[config.mk]
export PLATFORM = ihp-sg13g2
export DESIGN_NAME = pi_level_ctl
export DESIGN_NICKNAME = d
export VERILOG_FILES = /design/src/rtl/pi_level_ctl_pkg.sv /design/src/rtl/pi_prio_enc.sv /design/src/rtl/pi_level_ctl.sv
export SDC_FILE = /design/constraint.sdc
export NUM_CORES = 1
export LEC_CHECK = 0
export BUFFER_PORTS_ARGS = -buffer_cell sg13g2_buf_2
export CORE_AREA = 18 18 163 130
export DETAILED_ROUTE_END_ITERATION = 10
export DIE_AREA = 0 0 181 148
export MAX_ROUTING_LAYER = Metal4
export PLACE_DENSITY = 0.72
export SYNTH_ARGS = -nofsm -noshare
export SYNTH_HDL_FRONTEND = slang
export SYNTH_SLANG_ARGS = --single-unit
[constraint.sdc]
create_clock -name clk -period 1.2 [get_ports clk]
set_input_delay 0.06 -clock clk [delete_from_list [all_inputs] [get_ports clk]]
set_output_delay 0.06 -clock clk [all_outputs]
set_load 0.05 [all_outputs]
[src/rtl/pi_level_ctl_pkg.sv]
// ============================================================================
// Module : pi_level_ctl_pkg
// Brief  : Shared types and CONO/CONI PI bit positions for the PI level controller.
// Rev    : 1.0
// ============================================================================
`default_nettype none

package pi_level_ctl_pkg;

  typedef enum logic [2:0] {
    ST_IDLE     = 3'd0,
    ST_REQ      = 3'd1,
    ST_FUNC     = 3'd2,
    ST_WAIT_DEV = 3'd3,
    ST_REL      = 3'd4
  } pi_state_e;

  localparam int c_NUM_LEVELS = 7;

  // CONO PI operand bit positions (PDP-10 numbering, bit 18 is the MSB of the half-word)
  localparam int c_CONO_DROP_REQ = 22;
  localparam int c_CONO_CLEAR    = 23;
  localparam int c_CONO_SET_REQ  = 24;
  localparam int c_CONO_LVL_ON   = 25;
  localparam int c_CONO_LVL_OFF  = 26;
  localparam int c_CONO_PI_OFF   = 27;
  localparam int c_CONO_PI_ON    = 28;
  localparam int c_LVL_FIRST     = 29;

  // CONI PI status bit positions
  localparam int c_STAT_TIMEOUT  = 21;
  localparam int c_STAT_PI_ON    = 28;

endpackage

`default_nettype wire

[src/rtl/pi_prio_enc.sv]
// ============================================================================
// Module : pi_prio_enc
// Brief  : Returns the lowest-numbered set level of a [1:7] mask (0 if none).
// Rev    : 1.0
// ============================================================================
`default_nettype none

module pi_prio_enc
  import pi_level_ctl_pkg::*;
(
  input  logic [1:c_NUM_LEVELS] i_mask,
  output logic [2:0]            o_idx,
  output logic                  o_any
);

  always_comb begin
    o_idx = '0;
    for (int n = c_NUM_LEVELS; n >= 1; n--) begin
      if (i_mask[n]) o_idx = 3'(n);
    end
  end

  assign o_any = |i_mask;

endmodule

`default_nettype wire

[src/rtl/pi_level_ctl.sv]
// ============================================================================
// Module : pi_level_ctl
// Brief  : PI level controller: level state, READY to CON, EBUS PI handshake.
//          Optional device-ack timeout enabled by `KL_PI_TIMEOUT_EN.
// Rev    : 1.0
// ============================================================================
`default_nettype none

module pi_level_ctl
  import pi_level_ctl_pkg::*;
#(
  parameter int FUNC_CYCLES    = 2,
  parameter int TIMEOUT_CYCLES = 64
)(
  input  logic                  clk,
  input  logic                  RESET_N,
  input  logic                  CONO_PI,
  input  logic [18:35]          EBUS_DATA,
  input  logic [1:c_NUM_LEVELS] EBUS_PI,
  input  logic                  PI_DISABLE,
  input  logic                  PI_CYCLE,
  input  logic                  SET_PIH,
  input  logic                  PI_DISMISS,
  input  logic                  EBUS_REL,
  input  logic                  EBUS_GRANT_IN,
  input  logic                  EBUS_ACK,
  input  logic [35:0]           EBUS_VEC,
  output logic                  READY,
  output logic [2:0]            PI_LEVEL,
  output logic                  EBUS_REQ,
  output logic                  EBUS_PI_FUNC,
  output logic                  EBUS_CP_GRANT,
  output logic                  EXT_TRAN_REC,
  output logic [35:0]           PI_VEC,
  output logic [18:35]          PI_STATUS
);

`ifdef KL_PI_TIMEOUT_EN
  localparam int c_CNT_MAX = (FUNC_CYCLES > TIMEOUT_CYCLES) ? FUNC_CYCLES : TIMEOUT_CYCLES;
`else
  localparam int c_CNT_MAX = FUNC_CYCLES;
  localparam int c_unused_timeout = TIMEOUT_CYCLES;
`endif
  localparam int c_CW = $clog2(c_CNT_MAX + 1);
  localparam logic [c_CW-1:0] c_FUNC_LAST = c_CW'(FUNC_CYCLES - 1);
  localparam logic [c_CW-1:0] c_CNT_SAT   = c_CW'(c_CNT_MAX);

  pi_state_e                 r_state, w_next;
  logic [1:c_NUM_LEVELS]     r_on, r_req, r_hold;
  logic [1:c_NUM_LEVELS]     w_on_nxt, w_req_nxt, w_hold_nxt;
  logic [1:c_NUM_LEVELS]     w_pending, w_elig, w_lvl;
  logic                      r_pi_on, w_pi_on_nxt, r_ready, r_etr;
  logic [2:0]                r_level, w_best, w_hold_low;
  logic                      w_any, w_hold_any, w_blocked, w_clear, w_ack_take, w_counting;
  logic [35:0]               r_vec;
  logic [c_CW-1:0]           r_cnt;
  logic                      w_unused;

  assign w_unused = ^EBUS_DATA[18:21];
  assign w_lvl    = EBUS_DATA[c_LVL_FIRST +: c_NUM_LEVELS];
  assign w_clear  = CONO_PI & EBUS_DATA[c_CONO_CLEAR];

  // A hold at any level <= n blocks level n.
  always_comb begin
    w_pending = (r_req | EBUS_PI) & r_on & {c_NUM_LEVELS{r_pi_on}};
    w_blocked = 1'b0;
    w_elig    = '0;
    for (int n = 1; n <= c_NUM_LEVELS; n++) begin
      w_blocked = w_blocked | r_hold[n];
      w_elig[n] = w_pending[n] & ~w_blocked;
    end
  end

  pi_prio_enc u_best_enc (.i_mask(w_elig), .o_idx(w_best),     .o_any(w_any));
  pi_prio_enc u_hold_enc (.i_mask(r_hold), .o_idx(w_hold_low), .o_any(w_hold_any));

`ifdef KL_PI_TIMEOUT_EN
  localparam logic [c_CW-1:0] c_TO_LAST = c_CW'(TIMEOUT_CYCLES - 1);
  logic w_to_hit, r_timeout;
`endif

  always_comb begin
    w_next        = r_state;
    w_ack_take    = 1'b0;
`ifdef KL_PI_TIMEOUT_EN
    w_to_hit      = 1'b0;
`endif
    EBUS_REQ      = (r_state == ST_REQ);
    EBUS_PI_FUNC  = (r_state == ST_FUNC);
    EBUS_CP_GRANT = (r_state == ST_FUNC) || (r_state == ST_WAIT_DEV) || (r_state == ST_REL);
    case (r_state)
      ST_IDLE:     if (PI_CYCLE && r_ready) w_next = ST_REQ;
      ST_REQ:      if (EBUS_GRANT_IN) w_next = ST_FUNC;
      ST_FUNC:     if (r_cnt == c_FUNC_LAST) w_next = ST_WAIT_DEV;
      ST_WAIT_DEV: begin
        if (EBUS_ACK) begin
          w_next     = ST_REL;
          w_ack_take = 1'b1;
        end
`ifdef KL_PI_TIMEOUT_EN
        else if (r_cnt == c_TO_LAST) begin
          w_next   = ST_REL;
          w_to_hit = 1'b1;
        end
`endif
      end
      ST_REL:      if (EBUS_REL) w_next = ST_IDLE;
      default:     w_next = ST_IDLE;
    endcase
    // CON releasing the bus abandons the transaction with no vector delivered.
    if (r_state != ST_IDLE && EBUS_REL) begin
      w_next     = ST_IDLE;
      w_ack_take = 1'b0;
`ifdef KL_PI_TIMEOUT_EN
      w_to_hit   = 1'b0;
`endif
    end
  end

  always_comb begin
    w_on_nxt    = r_on;
    w_req_nxt   = r_req;
    w_hold_nxt  = r_hold;
    w_pi_on_nxt = r_pi_on;
    if (CONO_PI) begin
      if (EBUS_DATA[c_CONO_DROP_REQ]) w_req_nxt = w_req_nxt & ~w_lvl;
      if (EBUS_DATA[c_CONO_SET_REQ])  w_req_nxt = w_req_nxt | w_lvl;
      if (EBUS_DATA[c_CONO_LVL_ON])   w_on_nxt  = w_on_nxt | w_lvl;
      if (EBUS_DATA[c_CONO_LVL_OFF])  w_on_nxt  = w_on_nxt & ~w_lvl;
      if (EBUS_DATA[c_CONO_PI_OFF])   w_pi_on_nxt = 1'b0;
      if (EBUS_DATA[c_CONO_PI_ON])    w_pi_on_nxt = 1'b1;
    end
    if (PI_DISMISS && w_hold_any) w_hold_nxt[w_hold_low] = 1'b0;
    if (SET_PIH && r_level != 3'd0) begin
      w_hold_nxt[r_level] = 1'b1;
      w_req_nxt[r_level]  = 1'b0;
    end
    if (w_clear) begin
      w_on_nxt    = '0;
      w_req_nxt   = '0;
      w_hold_nxt  = '0;
      w_pi_on_nxt = 1'b0;
    end
  end

`ifdef KL_PI_TIMEOUT_EN
  assign w_counting = (r_state == ST_FUNC) || (r_state == ST_WAIT_DEV);
`else
  assign w_counting = (r_state == ST_FUNC);
`endif

  always_ff @(posedge clk) begin
    if (!RESET_N) begin
      r_state <= ST_IDLE;
      r_on    <= '0;
      r_req   <= '0;
      r_hold  <= '0;
      r_pi_on <= 1'b0;
      r_ready <= 1'b0;
      r_level <= '0;
      r_etr   <= 1'b0;
      r_vec   <= '0;
      r_cnt   <= '0;
    end else begin
      r_state <= w_next;
      r_on    <= w_on_nxt;
      r_req   <= w_req_nxt;
      r_hold  <= w_hold_nxt;
      r_pi_on <= w_pi_on_nxt;
      r_ready <= w_any & ~PI_DISABLE & (r_state == ST_IDLE);
      if (r_state == ST_IDLE && w_next == ST_IDLE) r_level <= w_best;
      r_etr   <= w_ack_take;
      if (w_ack_take) r_vec <= EBUS_VEC;
      if (w_next != r_state)                r_cnt <= '0;
      else if (w_counting && r_cnt != c_CNT_SAT) r_cnt <= r_cnt + 1'b1;
    end
  end

`ifdef KL_PI_TIMEOUT_EN
  always_ff @(posedge clk) begin
    if (!RESET_N) r_timeout <= 1'b0;
    else          r_timeout <= (r_timeout | w_to_hit) & ~w_clear;
  end
`endif

  always_comb begin
    PI_STATUS = '0;
`ifdef KL_PI_TIMEOUT_EN
    PI_STATUS[c_STAT_TIMEOUT] = r_timeout;
`endif
    PI_STATUS[c_STAT_PI_ON] = r_pi_on;
    PI_STATUS[c_LVL_FIRST +: c_NUM_LEVELS] = r_on;
  end

  assign READY        = r_ready;
  assign PI_LEVEL     = r_level;
  assign EXT_TRAN_REC = r_etr;
  assign PI_VEC       = r_vec;

endmodule

`default_nettype wire
# --- After elaboration in Yosys (flattened, before gate mapping) ---
# Cells that the tools add are included.
word_totals:
  ff_bits: 68
op_classes:
  n_reduce_logical: 20
  muxes: 40
  bitwise_logic: 40
  eq_ne: 7
  add_sub_neg: 1
  n_lt_le_gt_ge: 4
op_table:
  columns: ["cell", "n"]
  rows:
  - ["2-to-1 mux 7 bit", 10]
  - ["2-to-1 mux 3 bit", 20]
  - ["AND 7 bit", 6]
  - ["OR 7 bit", 4]
  - ["NOT 7 bit", 3]
  - ["one-hot mux 3 bit (5 select lines)", 1]
  - ["OR reduction 7 bit", 2]
  - ["AND 1 bit", 10]
  - ["NOT 1 bit", 9]
  - ["greater-or-equal comparator 4 bit, second input constant", 2]
  - ["logical AND 1 bit", 8]
  - ["less-than comparator 4 x 1 -> 1 bit, second input constant", 2]
  - ["NOT 3 -> 4 bit", 2]
  - ["2-to-1 mux 1 bit", 7]
  - ["demux 1 bit (select 3 bit)", 2]
  - ["equality test 3 x 2 -> 1 bit, second input constant", 2]
  - ["logical NOT 3 bit", 2]
  - ["OR 1 bit", 6]
  - ["nonzero test 3 bit", 2]
  - ["OR reduction 2 bit", 2]
  - ["equality test 3 x 1 -> 1 bit, second input constant", 1]
  - ["equality test 3 bit, second input constant", 1]
  - ["!= test 3 bit", 1]
  - ["adder 2 x 1 -> 2 bit, second input constant", 1]
  - ["other kinds (5)", 6]

# --- Logic depth before layout (Yosys ltp) ---
# Gate-level depths: netlist (run 1).
depth:
  word_depth: 17
  mapped_depth: 8

# --- Modules after synthesis ---
# From an unflattened synthesis (run 1), not the netlist that was laid out.
unflattened:
  hier_cells: 399
  hier_area_um2: 6272.0
by_module_without_submodules:
  columns: ["mod", "area_each_um2", "instances", "seq_area_each_um2", "cells_each"]
  rows:
  - ["pi_level_ctl", 6021.7, 1, 3331.2, 373]
  - ["pi_prio_enc", 125.2, 2, 0.0, 13]

# --- Least setup slack after synthesis (run 1) ---
# OpenSTA, ideal clock, no wires.
synth_path:
  path_type: "flip-flop to flip-flop"
  from: "register r_state[2]"
  to: "register r_vec[25] (netlist: PI_VEC[25])"
  path_stages_with_launch: 9
  t_arrival_ps: 1004
  path_slack_ps: 68
  period_less_slack_ps: 1132
  setup_time_ps: 128
  path_cell_list: "dfrbpq_1 buf_8 nand2b_2 or2_1 buf_4 nor3_2 buf_8 nand2_2 o21ai_1"
synth_via:
  elab_chain_cells: 3
  elab_cells_between_ends: 5
synth_lines:
  columns: ["element", "line", "text"]
  rows:
  - ["start: declaration", "pi_level_ctl.sv:48", "pi_state_e r_state, w_next;"]
  - ["start signal: assignment", "pi_level_ctl.sv:165", "r_state <= w_next;"]
  - ["equality test 3 x 2 -> 1 bit or nonzero test 3 bit (tied branches)", "pi_level_ctl.sv:91, pi_level_ctl.sv:111", null]
  - ["2-to-1 mux 1 bit or logical AND 1 bit (tied branches)", "pi_level_ctl.sv:91, pi_level_ctl.sv:111", null]
  - ["2-to-1 mux 1 bit *", "pi_level_ctl.sv:111", "if (r_state != ST_IDLE && EBUS_REL) begin"]
  - ["end signal: assignment", "pi_level_ctl.sv:162", "r_vec <= '0;"]
  - ["end signal: assignment", "pi_level_ctl.sv:173", "if (w_ack_take) r_vec <= EBUS_VEC;"]
  - ["end: declaration", "pi_level_ctl.sv:55", "logic [35:0] r_vec;"]
# Every way passes the cells marked *; elsewhere a longest branch is shown, timed or not.
# A chain may end at the register's enable or synchronous reset.

# --- Worst setup path after layout (run 1) ---
# Same ends and word-level chain as after synthesis.

==> results of run 1 <==
placed cells by master (no fill, tap or decap), drive strengths merged:
| cell | count |
|---|---|
| tielo | 10 |
| or4 | 1 |
| and2 | 15 |
| or2 | 8 |
| dfrbpq | 68 |
| a221oi | 3 |
| nor3 | 21 |
| buf | 163 |
| a21o | 3 |
| a22oi | 11 |
| nand3 | 9 |
| a21oi | 32 |
| nand2b | 10 |
| nor2b | 5 |
| inv | 47 |
| dlygate4sd3 | 47 |
| nor2 | 25 |
| tiehi | 68 |
| o21ai | 49 |
| or3 | 1 |
| nor4 | 1 |
| nand4 | 3 |
| nand2 | 58 |
| and3 | 2 |
| and4 | 1 |
| nand3b | 1 |
stage by stage:
stage,hold slack [ps],power (mW),cell area (µm²),setup slack [ps]
global placement,218.8,3.393,7773,103.1
detailed placement,221.9,3.401,7773,51.53
CTS,8.653,6.371,9339,59.46
finish,28.74,6.335,9386,87.85
global route,34.79,6.520,9386,10.03
floorplan,148.7,3.281,6728,68.22
sequential cells by signal, indices dropped and copies added, names as in the netlist:
register	flops
EXT_TRAN_REC	1
PI_LEVEL	3
PI_VEC	36
READY	1
r_cnt	2
r_hold	7
r_on	7
r_pi_on	1
r_req	7
r_state	3
where the power goes:
group          switching, mW  total, mW  internal [mW]
sequential           0.00988       3.10           3.09
combinational          0.193      0.377          0.184
clock                  0.833       2.85           2.02
total                   1.04       6.33           5.30
cells by family after synthesis:
logic type | Yosys count
simple gates | 161
compound gates | 98
flops | 68
buf+inv | 65
other cells | 2
worst reg2reg max path: cells and delay by family (launching register included):
family,cells,stage delay [ps]
flops,1,180
simple gates,4,510
buf+inv,2,230
compound gates,1,60
cell type report:
type	count	area share, %
Sequential cell	68	35.53
Multi-Input combinational cell	259	25.29
Timing Repair Buffer	193	22.44
Clock buffer	17	7.984
Tie cell	78	6.031
Inverter	35	2.030
Clock inverter	12	0.6959
final timing paths:
| path | start | endpoint | slack, ps | depth (start not counted) |
|---|---|---|---|---|
| worst max register to register | r_state[2] | PI_VEC[25] | 90 | 7 |
| worst min-delay path | EBUS_DATA[27] | r_pi_on | 30 | 4 |
| worst min register to register | PI_VEC[29] | PI_VEC[29] | 290 | 2 |
| worst max-delay path | r_state[2] | PI_VEC[25] | 90 | 7 |
timing repair:
item                                   4_1_cts  5_1_grt
hold buffers                                46        1
setup endpoints to repair                    0       25
setup buffers                                0        1
resized for setup                            0        7
endpoints found under the hold margin       50        1
layer usage:
metal / vias to the layer above / wire length (µm)
Metal5: - / 0
Metal3: 42 / 6670
Metal4: 0 / 246
Metal1: 1807 / -
Metal2: 1477 / 8389
==> key figures, run 1 <==
Synth
  • Yosys reg bits: 68
  • Synth top area share: 53.94%
  • Synth top area cells: dfrbpq_1 54%, o21ai_1 7.2%, a21oi_1 4.7%, nand2_1 4.6%, nand2_2 3.3%
  • Combinational family with the most area after synthesis: simple AND/OR/NAND/NOR gates
  • Yosys warning total: 1
  • Register area share after synthesis: 53.94%
  • Synthesized area per cell: 15.68 µm²
  • Compound-Gate Fraction of Synth Area: 15.15%
  • Most common cell in the netlist: dfrbpq_1
  • Simple-gate share of the synthesized area: 23.06%
  • Area leader, netlist: dfrbpq_1
  • Most common flop cell mapped by yosys: dfrbpq_1
  • Synthesized instance count: 394
  • XOR/XNOR Fraction of Synth Area: 0%
  • Mapped Area: 6176 µm²
  • Yosys cell types: 31
  • Top post-synthesis cells by count: 68 x dfrbpq_1, 49 x o21ai_1, 39 x nand2_1
  • Mux cell area share after synthesis: 0%

CTS
  • H-tree levels: 4
  • Skew-Pair Late Insertion Delay: between 200 and 300 ps
  • Root buffer cell: buf_8
  • TritonCTS clock tree: done
  • Clock sink count: around 70
  • Clk buf depth: 2
  • Clk pin slew, worst setup/hold paths: 30 ps
  • Clock buffer count from CTS: 17

Timing
  • Maximum clock rate: 0.8992 GHz
  • Period utilization: 92.68%
  • Min cycle time layout: 1112 ps
  • Post-route setup TNS: 0 ps
  • Slew headroom: 91.86%
  • Setup Skew: approximately 4.4 ps
  • Worst-Margin Slew: about 200 ps
  • # setup viols final: 0
  • RSZ-0062 raised after global routing: false
  • Max-fanout violation count: 1
  • Fin. Hold Viols: 0
  • Slew Limit Fails: 0

Setup path
  • CP Launch Type: flip-flop
  • CP required: 1340 ps
  • CP Class: flip-flop to flip-flop
  • CP max stage cell: dfrbpq_1
  • CP Capture Type: flip-flop
  • Crit-path leading delay family: simple AND/OR/NAND/NOR gates
  • Critical Path Max Stage Delay: between 150 and 200 ps
  • Critical path fanouts, max: 5
  • CP arrival: 1260 ps
  • Critical path, cell by cell: nand2b_2 -> or2_2 -> nor3_2 -> buf_8 -> buf_2 -> nand2_2 -> o21ai_1
  • Bufs and invs on worst path: 2

Placement
  • Routability Congestion: 0.6712
  • # port buffers: 118
  • Placed insts: 585
  • Dpl hpwl: 11.67 mm

Die
  • I/O Pins: ~130
  • Num rows: 29
  • Die Y: 148 µm
  • Core area: 15840 µm²
  • Chip width: 181 µm
  • Tapcell count: 0
  • Die ar.: about 27000 µm²
  • Initial Util: 39.00%

Layout
  • Layout cell share with drive strength beyond 1: 25.98%
  • Ant. Diodes: 0
  • Final Util: between 50% and 60%
  • Multi-input gate area: 2373 µm²
  • Synthesis-to-layout area growth: 51.97%
  • Final #Nets: 723
  • Fillers: 849
  • Register cell area after layout: 3335 µm²
  • Cell Count, Final, Fillers Out: 662

Route
  • Routed vias: between 3000 and 4000
  • Post-route ant nets: 0
  • Pre-antenna DRT Iters: 4
  • DRC Markers: 0
  • Detail-routed net length per standard cell: 23.12 µm
  • Drt total wl: 15.31 mm
  • Vias per cell: 5.024
  • Initial DRC Count: 209

GRT
  • Layer with the highest usage: Metal2
  • First-pass GRT wire length: 23.90 mm
  • Largest net degree at the start of global routing: 17
  • Metal2 GRT Util: 20.28%
  • Metal3 Usage GRT: about an eighth
  • Initial antenna violation count: 0
  • GR Util Metal4: 0.1204%
  • Gr ovfl total: 0
  • Vias in the first global route: between 3000 and 4000
  • GRT Util Overall: 10.93%

Status
  • Outcome: complete, but fails checks
  • Failing checks: fanout limit

Min path
  • Worst hold path type: primary input to flip-flop

Power and ir drop
  • Leakage: approximately 470 nW
  • Peak supply drop: 4294 µV
  • PwrDens: about 670 nW/µm²

Flow run
  • Max Cap Viol: 0
No activity file was read; power rests on OpenSTA's default activity.
==> inputs of run 2 (changes only) <==
--- a/config.mk
+++ b/config.mk
@@ -5,12 +5,14 @@
 export SDC_FILE = /design/constraint.sdc
 export NUM_CORES = 1
 export LEC_CHECK = 0
+export ABC_CLOCK_PERIOD_IN_PS = 1200
 export BUFFER_PORTS_ARGS = -buffer_cell sg13g2_buf_2
 export CORE_AREA = 18 18 163 130
 export DETAILED_ROUTE_END_ITERATION = 10
 export DIE_AREA = 0 0 181 148
 export MAX_ROUTING_LAYER = Metal4
 export PLACE_DENSITY = 0.72
+export RECOVER_POWER = 100
 export SYNTH_ARGS = -nofsm -noshare
 export SYNTH_HDL_FRONTEND = slang
 export SYNTH_SLANG_ARGS = --single-unit
==> run 2 against run 1 <==
  * The run still ends with fanout limit unresolved
  * Fmax down 1.8%
  * Sequential share of layout area grew 0.42 points
  * Critical path depth decreased by 2
  * Critical path type is now flip-flop to output port
  * Largest cell class unchanged
  * Largest power group unchanged
==> key figures, run 2 (synthesis results as in run 1) <==
Power and ir drop
  • Leakage: 465.7 nW (-0.54%)
  • PwrDens: 682.2 nW/µm² (+1.1%)
  • Switching Fraction: 16.33% (-0.026 points)
  • Peak supply drop: 6538 µV (+52%)
  • Internal power: 5.295 mW (about the same)
  • Clk pwr share: 45.1% (about the same)
  • Overall power: 6.329 mW (about the same)
  • Sequential Power Share: 49.1% (about the same)
  • Logic pwr share: 5.9% (about the same)
  • Switching Power: 1.034 mW (-0.25%)

Layout
  • Max reg flops: 36 (unchanged)
  • Fillers: 882 (+3.9%)
  • Commonest non-fill, non-tap cell in the layout: buf_1
  • Layout cell share with drive strength beyond 1: 17.37% (-8.6 points)
  • Final Util: 58.57% (-0.69 points)
  • Synthesis-to-layout area growth: 50.21%
  • Ant. Diodes: 0 (unchanged)
  • Final #Nets: 723 (unchanged)
  • Multi-input gate area: 2362 µm² (-0.46%)
  • Register cell area after layout: 3335 µm² (unchanged)
  • Most frequent cells in the layout: 71 x buf_1, 70 x buf_2, 68 x tiehi, 66 x dfrbpq_1, 49 x o21ai_1

GRT
  • Gr ovfl total: 0 (unchanged)
  • First-pass GRT wire length: 23.90 mm (unchanged)
  • Largest net degree at the start of global routing: 17 (unchanged)
  • Initial antenna violation count: 0 (unchanged)
  • GRT Util Overall: 10.93% (unchanged)
  • Vias in the first global route: 3636 (unchanged)

Setup path
  • CP Class: flip-flop to output port
  • Critical path fanouts, max: 8 (+3)
  • CP required: 1140 ps (-200 ps)
  • Reg2Reg Setup Slack: 80 ps (about the same)
  • CP Capture Type: output port
  • CP Launch Type: flip-flop
  • R2R cell count: 7 (unchanged)
  • Reg2reg start: r_state[2]
  • CP arrival: 1070 ps (-190 ps)
  • End of the worst register-to-register path: PI_VEC[25]

Die
  • Core area: 15840 µm² (unchanged)
  • Initial Util: 39.00% (unchanged)
  • Tapcell count: 0 (unchanged)
  • I/O Pins: 133 (unchanged)
  • Die Y: 148 µm (unchanged)
  • Chip width: 181 µm (unchanged)
  • Num rows: 29 (unchanged)
  • Die ar.: 26790 µm² (unchanged)

Timing
  • Max-fanout violation count: 1 (unchanged)
  • Worst-Margin Slew: 239.8 ps (+35.68 ps)
  • Setup Skew: 4.631 ps (+0.2119 ps)
  • Post-route setup TNS: 0 ps (unchanged)
  • Fin. Hold Viols: 0 (unchanged)
  • Slew Limit Fails: 0 (unchanged)
  • Period utilization: 94.33% (+1.7 points)
  • # setup viols final: 0 (unchanged)
  • Maximum clock rate: 0.8834 GHz (-1.8%)
  • Final hold slack: 32.12 ps (+3.379 ps)
  • RSZ-0062 raised after global routing: false
  • Min cycle time layout: 1132 ps (+19.82 ps)
  • Slew headroom: 90.43% (-1.4 points)

Min path
  • Worst Hold Depth: 4 (unchanged)
  • Worst hold path type: primary input to flip-flop
  • Worst-case hold path end point: r_pi_on
  • Start point of the worst hold path: EBUS_DATA[27]

CTS
  • Clock buffer count from CTS: 17 (unchanged)
  • Clk buf depth: 2 (unchanged)
  • Clock sink count: 68 (unchanged)
  • Clk pin slew, worst setup/hold paths: 30 ps (about the same)
  • Root buffer cell: buf_8
  • Skew-Pair Late Insertion Delay: 290 ps (about the same)
  • H-tree levels: 4 (unchanged)
  • TritonCTS clock tree: done

Route
  • DRC Markers: 0 (unchanged)
  • Vias per cell: 5.045 (+0.42%)
  • Pre-antenna DRT Iters: 4 (unchanged)
  • Drt total wl: 15.27 mm (-0.27%)
  • Detail-routed net length per standard cell: 23.06 µm (-0.27%)
  • Routed vias: 3340 (+0.42%)
  • Initial DRC Count: 207 (-0.96%)
  • Post-route ant nets: 0 (unchanged)

Placement
  • # port buffers: 118 (unchanged)
  • Dpl hpwl: 11.67 mm (unchanged)
  • Routability Congestion: 0.6712 (unchanged)

Status
  • Outcome: complete, but fails checks
  • Failing checks: fanout limit

Flow run
  • Max Cap Viol: 0 (unchanged)
==> run 2: cell types whose count changed in the layout (fill, tap and decap cells not counted) <==
cell / previous run / this run
nand2_2: 19 / 16
nand2_1: 39 / 42
buf_2: 124 / 70
buf_1: 17 / 71
==> run 2: final cells by class <==
class	count	share of cell area, %
Tie cell	78	6.102
Clock inverter	12	0.7041
Inverter	35	2.054
Sequential cell	68	35.95
Multi-Input combinational cell	259	25.46
Timing Repair Buffer	193	21.65
Clock buffer	17	8.077
==> run 2: what timing repair did <==
action / CTS / global route
gates resized for setup: 0 / 7
setup buffers: 0 / 1
setup endpoints to repair: 0 / 25
hold buffers: 46 / 1
hold endpoints to repair: 50 / 1
==> run 2: critical path, cell delays in order, from the launching register on <==
cell	delay, ps
dfrbpq_2	210
buf_1	140
inv_1	90
nand3_1	140
nand2_1	70
buf_2	150
==> run 2: layer usage <==
metal	vias to the layer above	global-route usage [%]	wire [µm]
Metal1	1807	-	-
Metal4	0	0.1204	267
Metal3	45	12.02	6670
Metal5	-	-	0
Metal2	1488	20.28	8327
==> run 2: stage by stage <==
| stage | setup WS (ps) | cell area [µm²] | cells |
|---|---|---|---|
| floorplan | 68.22 | 6728 | 470 |
| global placement | 103.1 | 7773 | 585 |
| detailed placement | 51.53 | 7773 | 585 |
| CTS | 59.46 | 9339 | 660 |
| global route | 10.03 | 9277 | 662 |
| finish | 68.03 | 9277 | 662 |
==> run 2: power groups by stage <==
stage | Sequential, mW | Combinational, mW | Clock (mW)
final | 3.10 | 0.373 | 2.85
after global routing | 3.10 | 0.405 | 3.01
after CTS | 3.10 | 0.362 | 2.91
after detailed placement | 3.13 | 0.270 | 0
after global placement | 3.13 | 0.263 | 0
after floorplan | 3.14 | 0.138 | 0
==> run 2: worst max path at each step <==
stage | to | start
after floorplan | PI_VEC[25] | r_state[2]
after global placement | PI_VEC[23] | r_state[0]
after detailed placement | PI_VEC[23] | r_state[0]
after CTS | PI_VEC[20] | r_state[0]
after global routing | EBUS_CP_GRANT | r_state[1]
final | EBUS_CP_GRANT | r_state[0]
==> inputs of run 3 (changes only) <==
--- a/config.mk
+++ b/config.mk
@@ -10,8 +10,7 @@
 export CORE_AREA = 18 18 163 130
 export DETAILED_ROUTE_END_ITERATION = 10
 export DIE_AREA = 0 0 181 148
-export MAX_ROUTING_LAYER = Metal4
-export PLACE_DENSITY = 0.72
+export PLACE_DENSITY = 0.66
 export RECOVER_POWER = 100
 export SYNTH_ARGS = -nofsm -noshare
 export SYNTH_HDL_FRONTEND = slang
==> run 3 against run 2 <==
  * The flow still finishes with violations (fanout limit)
  * Critical path type is now flip-flop to flip-flop
  * Combinational power hardly changed
  * Non-clock buffer count rose by 6
  * Sequential share of layout area fell by 0.61 points
  * First-iteration DRC count decreased by 7.7%
  * Worst hold slack worse by 8.8 ps
  * Clock skew up 0.64 ps
==> key figures, run 3 (synthesis results as in run 1) <==
Layout
  • Final #Nets: 729 (+0.83%)
  • Synthesis-to-layout area growth: 52.64%
  • Layout cell share with drive strength beyond 1: 18.26% (+0.89 points)
  • Most frequent cells in the layout: 74 x buf_2, 69 x buf_1, 68 x dfrbpq_1, 68 x tiehi, 49 x o21ai_1
  • Ant. Diodes: 0 (unchanged)
  • Cell Count, Final, Fillers Out: 668 (+0.91%)
  • Design Area, Final: 9428 µm² (+1.6%)
  • Commonest non-fill, non-tap cell in the layout: buf_2
  • Max reg flops: 36 (unchanged)

Status
  • Failing checks: fanout limit
  • Outcome: complete, but fails checks

Die
  • Die ar.: 26790 µm² (unchanged)
  • Tapcell count: 0 (unchanged)
  • Num rows: 29 (unchanged)
  • Initial Util: 39.00% (unchanged)
  • Chip width: 181 µm (unchanged)
  • Core area: 15840 µm² (unchanged)
  • Die Y: 148 µm (unchanged)
  • I/O Pins: 133 (unchanged)

Setup path
  • CP Launch Type: flip-flop
  • Crit-path leading delay family: simple AND/OR/NAND/NOR gates
  • R2R cell count: 6 (-1)
  • Critical path, cell by cell: nand2b_2 -> or2_1 -> buf_1 -> buf_2 -> o21ai_1 -> a21oi_1
  • Reg2Reg Setup Slack: 90 ps (about the same)
  • Reg2reg start: r_state[2]
  • End of the worst register-to-register path: PI_VEC[10]
  • Critical path fanouts, max: 8 (unchanged)
  • Bufs and invs on worst path: 2 (-1)
  • Critical Path Max Stage Delay: 190 ps (-20 ps)
  • CP Capture Type: flip-flop
  • CP Depth: 6 (+1)
  • CP max stage cell: dfrbpq_1
  • CP required: 1370 ps (+230 ps)
  • CP arrival: 1280 ps (+210 ps)
  • CP Class: flip-flop to flip-flop

GRT
  • Metal3 Usage GRT: 13.27% (+1.3 points)
  • Vias in the first global route: 3590 (-1.3%)
  • Gr ovfl total: 0 (unchanged)
  • GR Util Metal4: 0% (-0.12 points)
  • First-pass GRT wire length: 23.75 mm (-0.64%)
  • GRT Util Overall: 7.806% (-3.1 points)
  • Initial antenna violation count: 0 (unchanged)
  • Largest net degree at the start of global routing: 17 (unchanged)
  • Layer with the highest usage: Metal2
  • Metal2 GRT Util: 18.63% (-1.7 points)

Min path
  • Worst hold path type: primary input to flip-flop
  • Worst-case hold path end point: r_hold[1]
  • Start point of the worst hold path: PI_DISMISS
  • Worst Hold Depth: 3 (-1)

Timing
  • RSZ-0062 raised after global routing: true
  • Final Worst Setup Slack: 90.99 ps (+22.96 ps)
  • Slew headroom: 89.14% (-1.3 points)
  • # setup viols final: 0 (unchanged)
  • Min cycle time layout: 1109 ps (-22.96 ps)
  • Worst-Margin Slew: 272.3 ps (+32.48 ps)
  • Maximum clock rate: 0.9017 GHz (+2.1%)
  • Slew Limit Fails: 0 (unchanged)
  • Max-fanout violation count: 1 (unchanged)
  • Setup Skew: 5.273 ps (+0.6420 ps)
  • Period utilization: 92.42% (-1.9 points)
  • Post-route setup TNS: 0 ps (unchanged)
  • Fin. Hold Viols: 0 (unchanged)

Route
  • Detail-routed net length per standard cell: 22.51 µm (-2.4%)
  • DRC Markers: 0 (unchanged)
  • Pre-antenna DRT Iters: 4 (unchanged)
  • Post-route ant nets: 0 (unchanged)
  • Routed vias: 3371 (+0.93%)
  • Initial DRC Count: 191 (-7.7%)
  • Vias per cell: 5.046 (about the same)
  • Drt total wl: 15.04 mm (-1.5%)

CTS
  • Clock sink count: 68 (unchanged)
  • H-tree levels: 4 (unchanged)
  • Root buffer cell: buf_8
  • Clk buf depth: 2 (unchanged)
  • TritonCTS clock tree: done
  • Clock buffer count from CTS: 17 (unchanged)
  • Skew-Pair Late Insertion Delay: 290 ps (about the same)
  • Clk pin slew, worst setup/hold paths: 30 ps (about the same)

Flow run
  • Max Cap Viol: 0 (unchanged)

Placement
  • Placed insts: 587 (+0.34%)
  • DP Area: 7855 µm² (+1.1%)
  • # port buffers: 118 (unchanged)
  • Routability Congestion: 0.5474 (-18%)
  • Dpl hpwl: 11.15 mm (-4.5%)
  • Post-Place Worst Slack: 65.90 ps (+14.37 ps)

Power and ir drop
  • Peak supply drop: 11000 µV (+68%)
  • Leakage: 464.6 nW (-0.22%)
  • PwrDens: 672.1 nW/µm² (-1.5%)
-- run 3: cell types whose count changed in the layout (fill, tap and decap cells not counted), moves of 2 or more --
cell and delta:
nand2_2 +4, buf_2 +4, dfrbpq_1 +2, nand2_1 -4, buf_8 +4, buf_1 -2, buf_4 -2, dfrbpq_2 -2
-- run 3: what timing repair did --
| item | 4_1_cts | 5_1_grt |
|---|---|---|
| endpoints found under the setup margin | 1 | 23 |
| hold buffers | 48 | 0 |
| pin swaps | 0 | 2 |
| setup buffers | 0 | 4 |
| resized for setup | 1 | 7 |
| endpoints found under the hold margin | 55 | 0 |
-- run 3: tightest hold or removal path, cell delays in order --
cell      delay, ps
buf_2            80
nand2b_1         80
a21oi_1          50
-- run 3: how the worst max path moves through the flow --
| stage | from | endpoint |
|---|---|---|
| final | r_state[2] | PI_VEC[10] |
| after global placement | r_state[2] | PI_VEC[5] |
| after global routing | r_state[0] | EBUS_CP_GRANT |
| after detailed placement | r_state[2] | PI_VEC[14] |
| after CTS | r_state[0] | EBUS_CP_GRANT |
| after floorplan | r_state[2] | PI_VEC[25] |
-- run 3: metal layers --
metal	routed length, µm	up-vias
Metal4	179	2
Metal2	7673	1507
Metal5	14	-
Metal3	7169	50
Metal1	-	1812
-- run 3: layout make-up --
cell class,instances,area [µm²]
Inverter,35,190.5
Timing Repair Buffer,199,2157
Fill cell,868,6410
Tie cell,78,566.1
Multi-Input combinational cell,259,2368
Clock inverter,12,65.32
Clock buffer,17,749.3
Sequential cell,68,3331
-- run 3: where the power goes --
group          switching, mW  internal [mW]  total [mW]
Sequential           0.00933           3.09        3.10
Clock                  0.839           2.02        2.86
Combinational          0.189          0.183       0.373
Total                   1.04           5.30        6.34
-- run 3: per-stage QoR --
| stage | total power [mW] | utilization [%] | hold WS (ps) |
|---|---|---|---|
| after detailed placement | 3.397 | 49.59 | 219.4 |
| after floorplan | 3.281 | - | 148.7 |
| final | 6.337 | 59.53 | 23.36 |
| after global placement | 3.394 | 49.59 | 218.9 |
| after CTS | 6.381 | 59.72 | 0.2639 |
| after global routing | 6.527 | 59.53 | 16.57 |
